`config.mk`:
```
export PLATFORM = ihp-sg13g2
export DESIGN_NAME = nes_clk_en_gen_flat
export DESIGN_NICKNAME = d
export VERILOG_FILES = /design/src/rtl/nes_clk_en_gen_pkg.sv /design/src/rtl/nes_clk_en_gen_if.sv /design/src/rtl/nes_clk_en_gen_clk_div_ch.sv /design/src/rtl/nes_clk_en_gen.sv /design/src/flat_wrapper.sv
export SDC_FILE = /design/constraint.sdc
export NUM_CORES = 1
export LEC_CHECK = 0
export CORE_ASPECT_RATIO = 0.75
export CORE_UTILIZATION = 60
export DETAILED_ROUTE_END_ITERATION = 10
export DONT_BUFFER_PORTS = 1
export PLACE_DENSITY = 0.79
export SLEW_MARGIN = 20
export SYNTH_ARGS = -nofsm -noshare
export SYNTH_HDL_FRONTEND = slang
export SYNTH_HIERARCHICAL = 1
export SYNTH_SLANG_ARGS = --single-unit
```
`constraint.sdc`:
```
create_clock -name m_clk -period 3.9 [get_ports m_clk]
set_input_delay 0 -clock m_clk [delete_from_list [all_inputs] [get_ports m_clk]]
set_output_delay 0 -clock m_clk [all_outputs]
set_load 0.005 [all_outputs]
```
`src/rtl/nes_clk_en_gen_pkg.sv`:
```
// nes_clk_pkg: shared types and constants for the NES clock-enable generator.
//   state_t      : pause/step controller states
//   MODE_NTSC/PAL: encodings of mode_sel / mode_active
//   *_NTSC/*_PAL : default divisors and M2 low-phase lengths
package nes_clk_pkg;

  typedef enum logic [1:0] {
    RUN    = 2'd0,
    DRAIN  = 2'd1,
    PAUSED = 2'd2,
    STEP   = 2'd3
  } state_t;

  localparam logic MODE_NTSC = 1'b0;
  localparam logic MODE_PAL  = 1'b1;

  localparam int CPU_DIV_NTSC = 12;
  localparam int PPU_DIV_NTSC = 4;
  localparam int CPU_DIV_PAL  = 16;
  localparam int PPU_DIV_PAL  = 5;

  localparam int M2_LOW_NTSC  = 5;
  localparam int M2_LOW_PAL   = 6;

endpackage

```
`src/rtl/nes_clk_en_gen_if.sv`:
```
// nes_clk_en_gen_if: control/status bundle of the clock-enable generator.
//   run, step_req, mode_sel            : controller -> generator
//   step_ack, mode_active, cpu_ce,
//   ppu_ce, cpu_cycles (, m2)          : generator -> core
// Macro NES_CLK_M2_EN adds the m2 bus-phase signal.
interface nes_clk_en_gen_if #(
  parameter int CYC_W = 16
);
  logic             run;
  logic             step_req;
  logic             step_ack;
  logic             mode_sel;
  logic             mode_active;
  logic             cpu_ce;
  logic             ppu_ce;
  logic [CYC_W-1:0] cpu_cycles;
`ifdef NES_CLK_M2_EN
  logic             m2;
`endif

  modport master (
    output run, step_req, mode_sel,
    input  step_ack, mode_active, cpu_ce, ppu_ce, cpu_cycles
`ifdef NES_CLK_M2_EN
    , input m2
`endif
  );

  modport slave (
    input  run, step_req, mode_sel,
    output step_ack, mode_active, cpu_ce, ppu_ce, cpu_cycles
`ifdef NES_CLK_M2_EN
    , output m2
`endif
  );
endinterface

```
`src/rtl/nes_clk_en_gen_clk_div_ch.sv`:
```
// clk_div_ch: one divider channel. Counts 0..div-1 on each tick and emits a
// registered one-cycle enable when the terminal count is ticked past.
//   m_clk, rst_n : clock, async active-low reset
//   tick         : advance the counter this cycle
//   load_zero    : on a tick, reload 0 instead of advancing
//   div          : current divisor
//   terminal     : cnt == div-1 (combinational)
//   ce           : registered enable pulse
//   cnt          : current count
module clk_div_ch #(
  parameter int CNT_W = 5
) (
  input  logic             m_clk,
  input  logic             rst_n,
  input  logic             tick,
  input  logic             load_zero,
  input  logic [CNT_W-1:0] div,
  output logic             terminal,
  output logic             ce,
  output logic [CNT_W-1:0] cnt
);

  logic [CNT_W-1:0] cnt_q;

  assign terminal = (cnt_q == div - CNT_W'(1));
  assign cnt      = cnt_q;

  always_ff @(posedge m_clk or negedge rst_n) begin
    if (!rst_n) begin
      cnt_q <= '0;
      ce    <= 1'b0;
    end else if (tick) begin
      ce    <= terminal;
      cnt_q <= (load_zero || terminal) ? '0 : cnt_q + CNT_W'(1);
    end else begin
      ce    <= 1'b0;
    end
  end

endmodule

```
`src/rtl/nes_clk_en_gen.sv`:
```
// nes_clk_en_gen: CPU/PPU clock-enable generator with NTSC/PAL divisor sets,
// boundary-aligned mode switching and debug pause/single-step.
//   m_clk, rst_n : master clock, async active-low reset
//   bus          : nes_clk_en_gen_if.slave (run/step/mode in, enables/status out)
// Macro NES_CLK_M2_EN adds the registered m2 CPU bus-phase output.
//
// state  | meaning
// RUN    | free-running, tick every cycle
// DRAIN  | run dropped; tick until the next CPU boundary, then pause
// PAUSED | no tick; counters just past a boundary
// STEP   | tick until the next CPU boundary, then ack and pause
module nes_clk_en_gen
  import nes_clk_pkg::*;
#(
  parameter int CPU_DIV_A = CPU_DIV_NTSC,
  parameter int PPU_DIV_A = PPU_DIV_NTSC,
  parameter int CPU_DIV_B = CPU_DIV_PAL,
  parameter int PPU_DIV_B = PPU_DIV_PAL,
  parameter int CNT_W     = 5,
  parameter int CYC_W     = 16
`ifdef NES_CLK_M2_EN
  , parameter int M2_LOW_A = M2_LOW_NTSC,
  parameter int M2_LOW_B  = M2_LOW_PAL
`endif
) (
  input logic            m_clk,
  input logic            rst_n,
  nes_clk_en_gen_if.slave bus
);

  state_t           state_q, state_d;
  logic             mode_q, flip_q, pend_q, ack_q;
  logic [CYC_W-1:0] cyc_q;
  logic             tick, ack_d, cpu_term, switch_now;
  logic             cpu_ce, ppu_ce;
  logic [CNT_W-1:0] cpu_div, ppu_div;

  assign cpu_div = (mode_q == MODE_PAL) ? CNT_W'(CPU_DIV_B) : CNT_W'(CPU_DIV_A);
  assign ppu_div = (mode_q == MODE_PAL) ? CNT_W'(PPU_DIV_B) : CNT_W'(PPU_DIV_A);

  // A pending switch lands on a ticked CPU boundary; that boundary's cpu_ce
  // still belongs to the old mode, the new divisors apply from the next edge.
  assign switch_now = tick && cpu_term && pend_q && (state_q != PAUSED);

  always_comb begin
    state_d = state_q;
    tick    = 1'b1;
    ack_d   = 1'b0;
    case (state_q)
      RUN: begin
        // dropping run exactly on a boundary tick pauses right away
        if (!bus.run) state_d = cpu_term ? PAUSED : DRAIN;
      end
      DRAIN: begin
        if (bus.run)       state_d = RUN;
        else if (cpu_term) state_d = PAUSED;
      end
      PAUSED: begin
        // the leaving edge already ticks, so a step is exactly CPU_DIV ticks
        tick = bus.run || bus.step_req;
        if (bus.run)           state_d = RUN;
        else if (bus.step_req) state_d = STEP;
      end
      STEP: begin
        if (bus.run) begin
          state_d = RUN;
        end else if (cpu_term) begin
          state_d = PAUSED;
          ack_d   = 1'b1;
        end
      end
      default: state_d = RUN;
    endcase
  end

  always_ff @(posedge m_clk or negedge rst_n) begin
    if (!rst_n) begin
      state_q <= RUN;
      mode_q  <= MODE_NTSC;
      flip_q  <= 1'b0;
      pend_q  <= 1'b0;
      ack_q   <= 1'b0;
      cyc_q   <= '0;
    end else begin
      state_q <= state_d;
      flip_q  <= switch_now;
      mode_q  <= mode_q ^ flip_q;
      // mode_q is stale for one edge after a switch; ignore the mismatch then
      pend_q  <= (bus.mode_sel != mode_q) && !switch_now && !flip_q;
      ack_q   <= ack_d;
      if (tick && cpu_term) cyc_q <= cyc_q + CYC_W'(1);
    end
  end

`ifdef NES_CLK_M2_EN
  logic [CNT_W-1:0] cpu_cnt;
  logic [CNT_W-1:0] m2_low;
  logic             m2_q;

  assign m2_low = (mode_q == MODE_PAL) ? CNT_W'(M2_LOW_B) : CNT_W'(M2_LOW_A);

  always_ff @(posedge m_clk or negedge rst_n) begin
    if (!rst_n)    m2_q <= 1'b0;
    else if (tick) m2_q <= (cpu_cnt >= m2_low);
  end

  assign bus.m2 = m2_q;
`endif

  clk_div_ch #(.CNT_W(CNT_W)) u_cpu_div (
    .m_clk     (m_clk),
    .rst_n     (rst_n),
    .tick      (tick),
    .load_zero (switch_now),
    .div       (cpu_div),
    .terminal  (cpu_term),
    .ce        (cpu_ce),
`ifdef NES_CLK_M2_EN
    .cnt       (cpu_cnt)
`else
    .cnt       ()
`endif
  );

  clk_div_ch #(.CNT_W(CNT_W)) u_ppu_div (
    .m_clk     (m_clk),
    .rst_n     (rst_n),
    .tick      (tick),
    .load_zero (switch_now),
    .div       (ppu_div),
    .terminal  (),
    .ce        (ppu_ce),
    .cnt       ()
  );

  assign bus.cpu_ce      = cpu_ce;
  assign bus.ppu_ce      = ppu_ce;
  assign bus.step_ack    = ack_q;
  assign bus.mode_active = mode_q;
  assign bus.cpu_cycles  = cyc_q;

endmodule

```
`src/flat_wrapper.sv`:
```
// flat-port wrapper written by rule: the top's interface ports become plain ports
module nes_clk_en_gen_flat import nes_clk_pkg::*;
#(
  parameter int CPU_DIV_A = CPU_DIV_NTSC,
  parameter int PPU_DIV_A = PPU_DIV_NTSC,
  parameter int CPU_DIV_B = CPU_DIV_PAL,
  parameter int PPU_DIV_B = PPU_DIV_PAL,
  parameter int CNT_W     = 5,
  parameter int CYC_W     = 16

)
  (m_clk, rst_n, bus_run, bus_step_req, bus_mode_sel, bus_step_ack, bus_mode_active, bus_cpu_ce, bus_ppu_ce, bus_cpu_cycles);
  nes_clk_en_gen_if #(.CYC_W(CYC_W)) bus_i ();
  input logic m_clk;
  input logic rst_n;
  input wire logic [$bits(bus_i.run)-1:0] bus_run;
  input wire logic [$bits(bus_i.step_req)-1:0] bus_step_req;
  input wire logic [$bits(bus_i.mode_sel)-1:0] bus_mode_sel;
  output wire logic [$bits(bus_i.step_ack)-1:0] bus_step_ack;
  output wire logic [$bits(bus_i.mode_active)-1:0] bus_mode_active;
  output wire logic [$bits(bus_i.cpu_ce)-1:0] bus_cpu_ce;
  output wire logic [$bits(bus_i.ppu_ce)-1:0] bus_ppu_ce;
  output wire logic [$bits(bus_i.cpu_cycles)-1:0] bus_cpu_cycles;
  assign bus_i.run = bus_run;
  assign bus_i.step_req = bus_step_req;
  assign bus_i.mode_sel = bus_mode_sel;
  assign bus_step_ack = bus_i.step_ack;
  assign bus_mode_active = bus_i.mode_active;
  assign bus_cpu_ce = bus_i.cpu_ce;
  assign bus_ppu_ce = bus_i.ppu_ce;
  assign bus_cpu_cycles = bus_i.cpu_cycles;
  nes_clk_en_gen #(.CPU_DIV_A(CPU_DIV_A), .PPU_DIV_A(PPU_DIV_A), .CPU_DIV_B(CPU_DIV_B), .PPU_DIV_B(PPU_DIV_B), .CNT_W(CNT_W), .CYC_W(CYC_W)) u_core (.m_clk(m_clk), .rst_n(rst_n), .bus(bus_i));
endmodule
```
==> results.py, run 1 <==
metrics = {
    "status": {
        "status": "complete, no violations",
    },
    "setup_path": {
        "worstPathCellList": "buf_1, xnor2_1, nor2b_1, a221oi_1, nor2_1, inv_1, a21oi_1, buf_1, nand4_1, xnor2_1",
        "crit_family": "buffers and inverters",
        "crit_buf_inv": 3,
        "crit_fanout": 8,
        "cp.arrival_ps": 1950,
        "worstSetupPathType": "register to register",
        "cp_slowest_stage_delay_ps": 200,
        "setup.worst_path.start_class": "register",
        "crit_required_ps": 4000,
        "critPathCaptureType": "register",
        "cpMaxStageDelayCell": "buf_1",
    },
    "run": {
        "drv_cap": 0,
    },
    "routing": {
        "ant_nets": 0,
        "drt_iter0_drc": 57,
        "wl_metal2_um": 2850,
        "drc": 0,
        "wl_metal4_um": 147,
        "routedWlPerCell_um": 22.6,
        "drt_wl_total_um": 5000,
        "via_count": 1307,
        "vias_per_cell": 5.91,
        "wl_metal3_um": 2000,
        "firstDrtPassIters": 4,
    },
    "cells_and_area": {
        "layout_commonest_cell": "dfrbpq_1",
        "utilization_pct": 70.8,
        "final_cell_mix": "dfrbpq_1, xnor2_1, inv_1, tielo, nor2b_1",
        "fin_nets": 222,
        "area_growth_pct": 13.0,
        "final_cells": 221,
        "drive_gt1_share_pct": 6.33,
        "num_antenna_cells": 0,
        "fin_area_mm2": 0.00356,
    },
    "timing": {
        "max_freq_mhz": 539,
        "rsz0062_at_grt": "no",
        "setup_viol": 0,
        "hold_slack_ps": 116,
        "finalCritPeriodShare_pct": 47.6,
        "drv_fanout": 0,
        "setup-tns-final_ps": 0,
        "finClkSkew_ps": 6.57,
        "fin_crit_ps": 1860,
        "relSlewSlack_pct": 87.5,
        "timing_hold_violations_final": 0,
        "maxSlewViolCount": 0,
        "setup_slack_ps": 2040,
        "tightest_slew_ps": 314,
    },
    "clock_tree": {
        "cts_tree": "built",
        "cts_sinks": 34,
        "htree_levels": 3,
        "cts_resized": 0,
        "path_clk_slew_ps": 40,
        "clk_latency_ps": 220,
        "cts_made_buffers": 9,
        "cts_root_buf": "buf_4",
        "cts_buffer_depth": 2,
    },
    "global_route": {
        "grt_max_degree": 35,
        "grt_overflow": 0,
        "antenna_found_initial": 0,
        "grt_pass1_wl_um": 7830,
        "grt.total_usage_pct": 6.19,
        "first_global_vias": 1271,
    },
    "power_and_ir_drop": {
        "finalPower_mw": 1.07,
        "p_leak_nw": 109,
        "ir_worst_vdd_uv": 2890,
        "powerDensity_mw_per_mm2": 301,
    },
    "place": {
        "dp_cells": 196,
        "placed_area_mm2": 0.00329,
        "dp_hpwl_um": 3540,
        "pre_cts_slack_ps": 2110,
        "io_buffers": 0,
        "place.gp.congestion": 0.479,
    },
    "floorplan": {
        "num_rows": 16,
        "core_mm2": 0.00502,
        "start_util_pct": 62.7,
        "die_w_um": 119,
        "dieArea_mm2": 0.0116,
        "io_pins": 25,
        "fp.dieH_um": 97.7,
        "num_tap_cells": 0,
    },
    "yosys": {
        "synth_top_cell_by_area": "dfrbpq_1",
        "ys_seq_area_share_pct": 52.9,
        "synth_area_mm2": 0.00315,
        "synth_cells": 177,
        "yosys_warnings": 6,
        "ys_ff_latch": 34,
        "syn-mean-instance-area_um2": 17.8,
        "yosys.area.top_type_share_pct": 52.9,
        "ys_types": 26,
        "synth_area_leaders": "dfrbpq_1, xnor2_1, nor2b_1, nor3_1, nor2_1",
    },
    "worst_hold_path": {
        "hold_class": "input port to register",
    },
}
[cells in the mapped netlist (all sizes together)]
cell    number
or3          2
tielo        1
buf          1
xnor2       21
nor2        14
a221oi       2
a21oi        4
nor4         6
tiehi        1
dfrbpq      34
and2         6
nand4        6
xor2         7
nand2       10
nand3        4
a22oi        4
nor3        15
inv         10
nor2b       15
nand2b       2
mux2         2
and4         3
and3         2
o21ai        4
a21o         1
[registers in the layout, summed over array words and instances, names as in the netlist]
| register | cells |
|---|---|
| u_core/pend_q | 1 |
| u_core/u_cpu_div/cnt | 5 |
| u_core/state_q | 2 |
| u_core/u_cpu_div/ce | 1 |
| u_core/bus.mode_active | 1 |
| u_core/u_ppu_div/ce | 1 |
| u_core/flip_q | 1 |
| u_core/u_ppu_div/cnt | 5 |
| u_core/bus.cpu_cycles | 16 |
| u_core/bus.step_ack | 1 |
[kinds of logic after synthesis]
family                 after synthesis  synth area share, %
buffers and inverters               11                 1.96
AO/OA/AOI/OAI                       15                 5.01
XOR/XNOR                            28                 12.9
multiplexers                         2                 1.15
AND/OR/NAND/NOR                     85                 25.6
flip-flops                          34                 52.9
other                                2                0.461
[tightest hold or removal path, delay by kind of cell]
kind	cells	cell delay [ps]
AND/OR/NAND/NOR	1	40
AO/OA/AOI/OAI	1	180
XOR/XNOR	1	70
[area by class of cell]
type,count,area [um2]
sequential,34,1670
fill,234,1460
multi-input combinational,130,1410
tie,19,138
clock buffer,9,131
timing repair buffer,13,131
inverter,10,54.4
clock inverter,6,32.7
[layer usage]
metal	vias to the layer above	global-route usage, %	part of all wire, %
Metal1	698	-	-
Metal3	32	8.96	40
Metal2	577	16.7	57
Metal5	-	0	0
Metal4	0	0.211	2.9
[report_power, final]
part           internal, mW  switching, mW  total, mW
Clock                0.0890         0.0818      0.171
Combinational         0.126          0.119      0.245
Sequential            0.593         0.0607      0.654
[final timing paths]
path	slack [ps]	endpoint	cells after the start	start
max	2040	u_core/bus.cpu_cycles[14]	10	u_core/bus.mode_active
min	120	u_core/bus.cpu_cycles[0]	3	bus_step_req
max reg2reg	2040	u_core/bus.cpu_cycles[14]	10	u_core/bus.mode_active
min reg2reg	270	u_core/pend_q	1	u_core/flip_q
max in group asynchronous	3070	u_core/u_ppu_div/cnt[1]	3	rst_n
min in group asynchronous	480	u_core/pend_q	2	rst_n
[what timing repair did]
item                                   CTS  global route
hold buffers                             4             0
endpoints found under the hold margin   38             0
setup buffers                            0             0
(Power assumes the default switching activity.)
==> inputs of run 2 (changes only) <==
--- a/config.mk
+++ b/config.mk
@@ -5,11 +5,12 @@
 export SDC_FILE = /design/constraint.sdc
 export NUM_CORES = 1
 export LEC_CHECK = 0
+export ABC_AREA = 1
 export CORE_ASPECT_RATIO = 0.75
-export CORE_UTILIZATION = 60
+export CORE_UTILIZATION = 55
 export DETAILED_ROUTE_END_ITERATION = 10
 export DONT_BUFFER_PORTS = 1
-export PLACE_DENSITY = 0.79
+export PLACE_DENSITY = 0.76
 export SLEW_MARGIN = 20
 export SYNTH_ARGS = -nofsm -noshare
 export SYNTH_HDL_FRONTEND = slang
==> constraint.sdc (replaced) <==
create_clock -name m_clk -period 1.5 [get_ports m_clk]
set_input_delay 0 -clock m_clk [delete_from_list [all_inputs] [get_ports m_clk]]
set_output_delay 0 -clock m_clk [all_outputs]
set_load 0.005 [all_outputs]
==> results.py, run 2 <==
metrics = {
    "status": {
        "status": "finished, violations left",
        "violations": "setup timing",
    },
    "floorplan": {
        "fp.dieH_um": 102,
        "dieArea_mm2": 0.0126,
        "core_mm2": 0.00568,
        "num_rows": 17,
        "io_pins": 25,
        "start_util_pct": 57.5,
        "num_tap_cells": 0,
        "die_w_um": 124,
    },
    "setup_path": {
        "worstSetupPathType": "register to register",
        "r2r_cells": 14,
        "worst_r2r_startpoint": "u_core/bus.mode_active",
        "r2r-end": "u_core/bus.cpu_cycles[12]",
        "crit_fanout": 5,
        "regToRegSetupSlack_ps": -8,
        "setup.worst_path.start_class": "register",
        "critPathCaptureType": "register",
        "cp.arrival_ps": 1600,
        "crit_required_ps": 1590,
    },
    "timing": {
        "max_freq_mhz": 663,
        "setup_slack_ps": -8.32,
        "maxSlewViolCount": 0,
        "drv_fanout": 0,
        "finClkSkew_ps": 10.1,
        "finalCritPeriodShare_pct": 101,
        "fin_crit_ps": 1510,
        "relSlewSlack_pct": 91.1,
        "timing_hold_violations_final": 0,
        "hold_slack_ps": 24.5,
        "tightest_slew_ps": 223,
        "rsz0062_at_grt": "yes",
        "setup-tns-final_ps": -16.3,
        "setup_viol": 2,
    },
    "global_route": {
        "grt_max_degree": 35,
        "antenna_found_initial": 0,
        "grt.total_usage_pct": 5.88,
        "first_global_vias": 1396,
        "grt_pass1_wl_um": 8300,
        "grt_overflow": 0,
    },
    "cells_and_area": {
        "drive_gt1_share_pct": 14.8,
        "regArea_mm2": 0.00167,
        "utilization_pct": 67.6,
        "multi_input_area_mm2": 0.00150,
        "largest_reg_flops": 16,
        "area_growth_pct": 17.6,
        "layout_commonest_cell": "dfrbpq_1",
        "nFillCells": 288,
        "final_cell_mix": "dfrbpq_1, nand2_1, inv_1",
        "num_antenna_cells": 0,
        "fin_area_mm2": 0.00384,
        "fin_nets": 264,
    },
    "worst_hold_path": {
        "hold_path_depth": 5,
        "hold_class": "input port to register",
        "min_to": "u_core/state_q[1]",
        "hp-start": "bus_run",
    },
    "clock_tree": {
        "htree_levels": 3,
        "cts_tree": "built",
        "cts_root_buf": "buf_4",
        "cts_buffer_depth": 2,
        "cts_sinks": 34,
        "path_clk_slew_ps": 50,
        "clk_latency_ps": 220,
        "cts_made_buffers": 9,
    },
    "power_and_ir_drop": {
        "powerDensity_mw_per_mm2": 787,
        "swShare_pct": 27.1,
        "p_sw_mw": 0.819,
        "ir_worst_vdd_uv": 5230,
        "seqPwrFrac_pct": 57.2,
        "p_clk_share_pct": 15.2,
        "p_leak_nw": 133,
        "pwr-share-comb_pct": 27.7,
        "internal_power_mw": 2.20,
    },
    "routing": {
        "drt_iter0_drc": 88,
        "vias_per_cell": 5.32,
        "ant_nets": 0,
        "routedWlPerCell_um": 19.7,
        "drc": 0,
        "via_count": 1404,
        "drt_wl_total_um": 5200,
        "firstDrtPassIters": 4,
    },
    "place": {
        "dp_hpwl_um": 3600,
        "place.gp.congestion": 0.482,
        "io_buffers": 0,
        "placed_area_mm2": 0.00348,
    },
    "yosys": {
        "yosys_warnings": 6,
        "synth_area_mm2": 0.00326,
        "syn-mean-instance-area_um2": 15.9,
        "synth_cells": 205,
    },
    "run": {
        "drv_cap": 0,
    },
}
-- run 2: metrics by stage --
stage	std cells	setup WS [ps]	power (mW)
6_report	264	-8.32	3.02
5_1_grt	264	-164	3.22
4_1_cts	255	-5.44	3.01
3_5_place_dp	234	-73.9	2.51
3_3_place_gp	234	6.01	2.47
2_1_floorplan	223	-160	2.32
-- run 2: layout make-up --
class	instances	area share, %
Clock buffer	10	3.59
Clock inverter	6	0.851
Inverter	22	3.50
Multi-Input combinational cell	147	38.9
Sequential cell	34	43.5
Tie cell	20	3.78
Timing Repair Buffer	25	5.86
-- run 2: power by group through the flow --
stage | clock network, mW | logic (mW) | registers [mW]
finish | 0.458 | 0.836 | 1.73
global route | 0.516 | 0.955 | 1.75
CTS | 0.474 | 0.797 | 1.73
detailed placement | 0 | 0.765 | 1.75
global placement | 0 | 0.733 | 1.74
floorplan | 0 | 0.598 | 1.73
-- run 2: repair_timing --
action                                  CTS  global route
endpoints found under the setup margin    4            19
resized for setup                         3             9
hold endpoints to repair                 38             0
setup buffers                             2             4
hold buffers                              3             0
pin swaps                                 4             1
-- run 2: worst max-delay path by stage --
stage	slack [ps]	endpoint	from
2_1_floorplan	-160	u_core/bus.cpu_cycles[15]	u_core/bus.mode_active
3_3_place_gp	6	u_core/bus.cpu_cycles[15]	u_core/bus.mode_active
3_5_place_dp	-70	u_core/bus.cpu_cycles[15]	u_core/bus.mode_active
4_1_cts	-5	u_core/bus.cpu_cycles[12]	u_core/bus.mode_active
5_1_grt	-160	u_core/bus.cpu_cycles[15]	u_core/bus.mode_active
6_report	-8	u_core/bus.cpu_cycles[12]	u_core/bus.mode_active
-- run 2: layer usage --
layer | track usage, % | vias up | part of all wire [%] | wire, um
Metal3 | 9.09 | 31 | 44 | 2260
Metal5 | 0 | - | 0 | 0
Metal1 | - | 774 | - | -
Metal2 | 15.2 | 599 | 53 | 2770
Metal4 | 0 | 0 | 3.2 | 168
-- run 2: worst max-delay path: stages (launching register included) --
cell      delay, ps
dfrbpq_2        220
buf_1            90
xor2_1          100
nor2_1           40
nor2b_1          60
nor2_1           40
nor2_1           80
nand2_2          60
inv_2            40
nand2_2          60
nor3_2          110
nand3_1         120
nor3_2          160
buf_1           120
xor2_1           90
==> inputs of run 3 (changes only) <==
--- a/config.mk
+++ b/config.mk
@@ -5,7 +5,6 @@
 export SDC_FILE = /design/constraint.sdc
 export NUM_CORES = 1
 export LEC_CHECK = 0
-export ABC_AREA = 1
 export CORE_ASPECT_RATIO = 0.75
 export CORE_UTILIZATION = 55
 export DETAILED_ROUTE_END_ITERATION = 10
==> results.py, run 3 (synthesis gave the netlist of run 1 again) <==
metrics = {
    "status": {
        "status": "complete, no violations",
    },
    "floorplan": {
        "dieArea_mm2": 0.0123,
        "num_rows": 16,
        "die_w_um": 122,
        "start_util_pct": 59.9,
        "io_pins": 25,
        "fp.dieH_um": 101,
        "core_mm2": 0.00525,
        "num_tap_cells": 0,
    },
    "power_and_ir_drop": {
        "p_clk_share_pct": 15.9,
        "internal_power_mw": 2.16,
        "seqPwrFrac_pct": 59.1,
        "pwr-share-comb_pct": 25.0,
        "p_sw_mw": 0.735,
        "swShare_pct": 25.4,
        "p_leak_nw": 116,
        "ir_worst_vdd_uv": 4930,
        "powerDensity_mw_per_mm2": 775,
    },
    "routing": {
        "vias_per_cell": 5.81,
        "wl_metal2_um": 2890,
        "drt_iter0_drc": 76,
        "routedWlPerCell_um": 22.8,
        "drt_wl_total_um": 5300,
        "via_count": 1348,
        "firstDrtPassIters": 4,
        "wl_metal3_um": 2250,
        "ant_nets": 0,
        "drc": 0,
        "wl_metal4_um": 157,
    },
    "clock_tree": {
        "cts_root_buf": "buf_4",
        "cts_sinks": 34,
        "cts_tree": "built",
        "cts_made_buffers": 9,
        "path_clk_slew_ps": 40,
        "htree_levels": 3,
        "cts_buffer_depth": 2,
        "clk_latency_ps": 230,
    },
    "place": {
        "placed_area_mm2": 0.00333,
        "dp_hpwl_um": 3570,
        "pre_cts_slack_ps": -39.6,
        "io_buffers": 0,
        "place.gp.congestion": 0.475,
    },
    "cells_and_area": {
        "fin_area_mm2": 0.00374,
        "final_cell_mix": "dfrbpq_1, xnor2_1, buf_1",
        "drive_gt1_share_pct": 13.4,
        "largest_reg_flops": 16,
        "nFillCells": 227,
        "area_growth_pct": 18.8,
        "fin_nets": 232,
        "num_antenna_cells": 0,
        "layout_commonest_cell": "dfrbpq_1",
    },
    "timing": {
        "relSlewSlack_pct": 89.6,
        "max_freq_mhz": 674,
        "setup_viol": 0,
        "finClkSkew_ps": 9.07,
        "tightest_slew_ps": 260,
        "timing_hold_violations_final": 0,
        "fin_crit_ps": 1480,
        "drv_fanout": 0,
        "setup_slack_ps": 17.0,
        "finalCritPeriodShare_pct": 98.9,
        "maxSlewViolCount": 0,
    },
    "global_route": {
        "grt.total_usage_pct": 6.11,
        "first_global_vias": 1324,
        "grt_pass1_wl_um": 8010,
        "grt_overflow": 0,
        "antenna_found_initial": 0,
        "grt_max_degree": 35,
    },
    "setup_path": {
        "cpMaxStageDelayCell": "a221oi_1",
        "critPathCaptureType": "register",
        "cp_slowest_stage_delay_ps": 230,
        "crit_required_ps": 1600,
        "setup.worst_path.start_class": "register",
        "worstPathCellList": "xnor2_1, nor2b_1, a221oi_1, nor2_2, buf_1, and3_2, and2_1, nor4_2, nor2b_1",
        "crit_fanout": 5,
        "crit_family": "simple AND/OR/NAND/NOR gates",
        "crit_buf_inv": 1,
        "crit_top_cell": "nor2b_1",
        "cp.arrival_ps": 1580,
        "worstSetupPathType": "register to register",
    },
    "run": {
        "drv_cap": 0,
    },
    "worst_hold_path": {
        "hold_class": "input port to register",
    },
}
run 3: cell types whose count changed in the layout (fill, tap and decap cells not counted), moves of 8 or more:
| cell | delta |
|---|---|
| nand2_1 | -15 |
| nand2_2 | -8 |
| inv_1 | -10 |
| a21oi_1 | -14 |
| nor3_1 | +8 |
run 3: final cells by class:
class                   count  area [um2]  share of cell area (%)
clock inverters             6        32.7                   0.873
inverters                  10        61.7                    1.65
multi-input cells         130        1470                    39.3
repair buffers             23         229                    6.11
flip-flops and latches     34        1670                    44.6
tie cells                  19         138                    3.69
clock buffers              10         138                    3.69
run 3: worst reg2reg max path, stage delays in order, from the launching register on:
cell and delay [ps]:
dfrbpq_2 210, xnor2_1 150, nor2b_1 100, a221oi_1 230
nor2_2 100, buf_1 90, and3_2 110, and2_1 120
nor4_2 140, nor2b_1 110
run 3: per-layer routing:
metal   track usage (%)  vias up  part of all wire, %
Metal1                -      723                    -
Metal4                0        0                  3.0
Metal3             9.46       33                   42
Metal2             15.8      592                   55
Metal5                0        -                    0
run 3: final timing paths:
| check | end | slack [ps] | depth (start not counted) | start |
|---|---|---|---|---|
| worst max-delay path | u_core/u_cpu_div/cnt[2] | 20 | 9 | u_core/bus.mode_active |
| worst min-delay path | u_core/bus.cpu_cycles[0] | 140 | 3 | bus_step_req |
| worst max register to register | u_core/u_cpu_div/cnt[2] | 20 | 9 | u_core/bus.mode_active |
| worst min register to register | u_core/bus.mode_active | 270 | 1 | u_core/flip_q |
| max in group asynchronous | u_core/bus.cpu_cycles[0] | 490 | 4 | rst_n |
| min in group asynchronous | u_core/bus.cpu_cycles[3] | 440 | 2 | rst_n |
run 3: power by group through the flow:
stage,Combinational [mW],Clock (mW),Sequential [mW]
floorplan,0.506,0,1.68
global placement,0.584,0,1.71
detailed placement,0.608,0,1.72
CTS,0.653,0.475,1.71
global route,0.797,0.509,1.74
finish,0.725,0.462,1.71
run 3: what timing repair did:
item,in CTS,in global routing
hold buffers,4,1
hold endpoints to repair,38,1
pin swaps,3,6
setup buffers,2,5
resized for setup,3,11
setup endpoints to repair,13,20
run 3: metrics by stage:
| step | utilization (%) | hold slack, ps | TNS (ps) | total power [mW] | instances |
|---|---|---|---|---|---|
| 6_report | 71.2 | 140 | 0 | 2.90 | 232 |
| 3_5_place_dp | 63.4 | 61.4 | -157 | 2.33 | 200 |
| 5_1_grt | 71.2 | 144 | -274 | 3.05 | 232 |
| 4_1_cts | 68.3 | 107 | 0 | 2.84 | 222 |
| 3_3_place_gp | 63.4 | 55.4 | 0 | 2.29 | 200 |
| 2_1_floorplan | - | 52.7 | 0 | 2.19 | 194 |
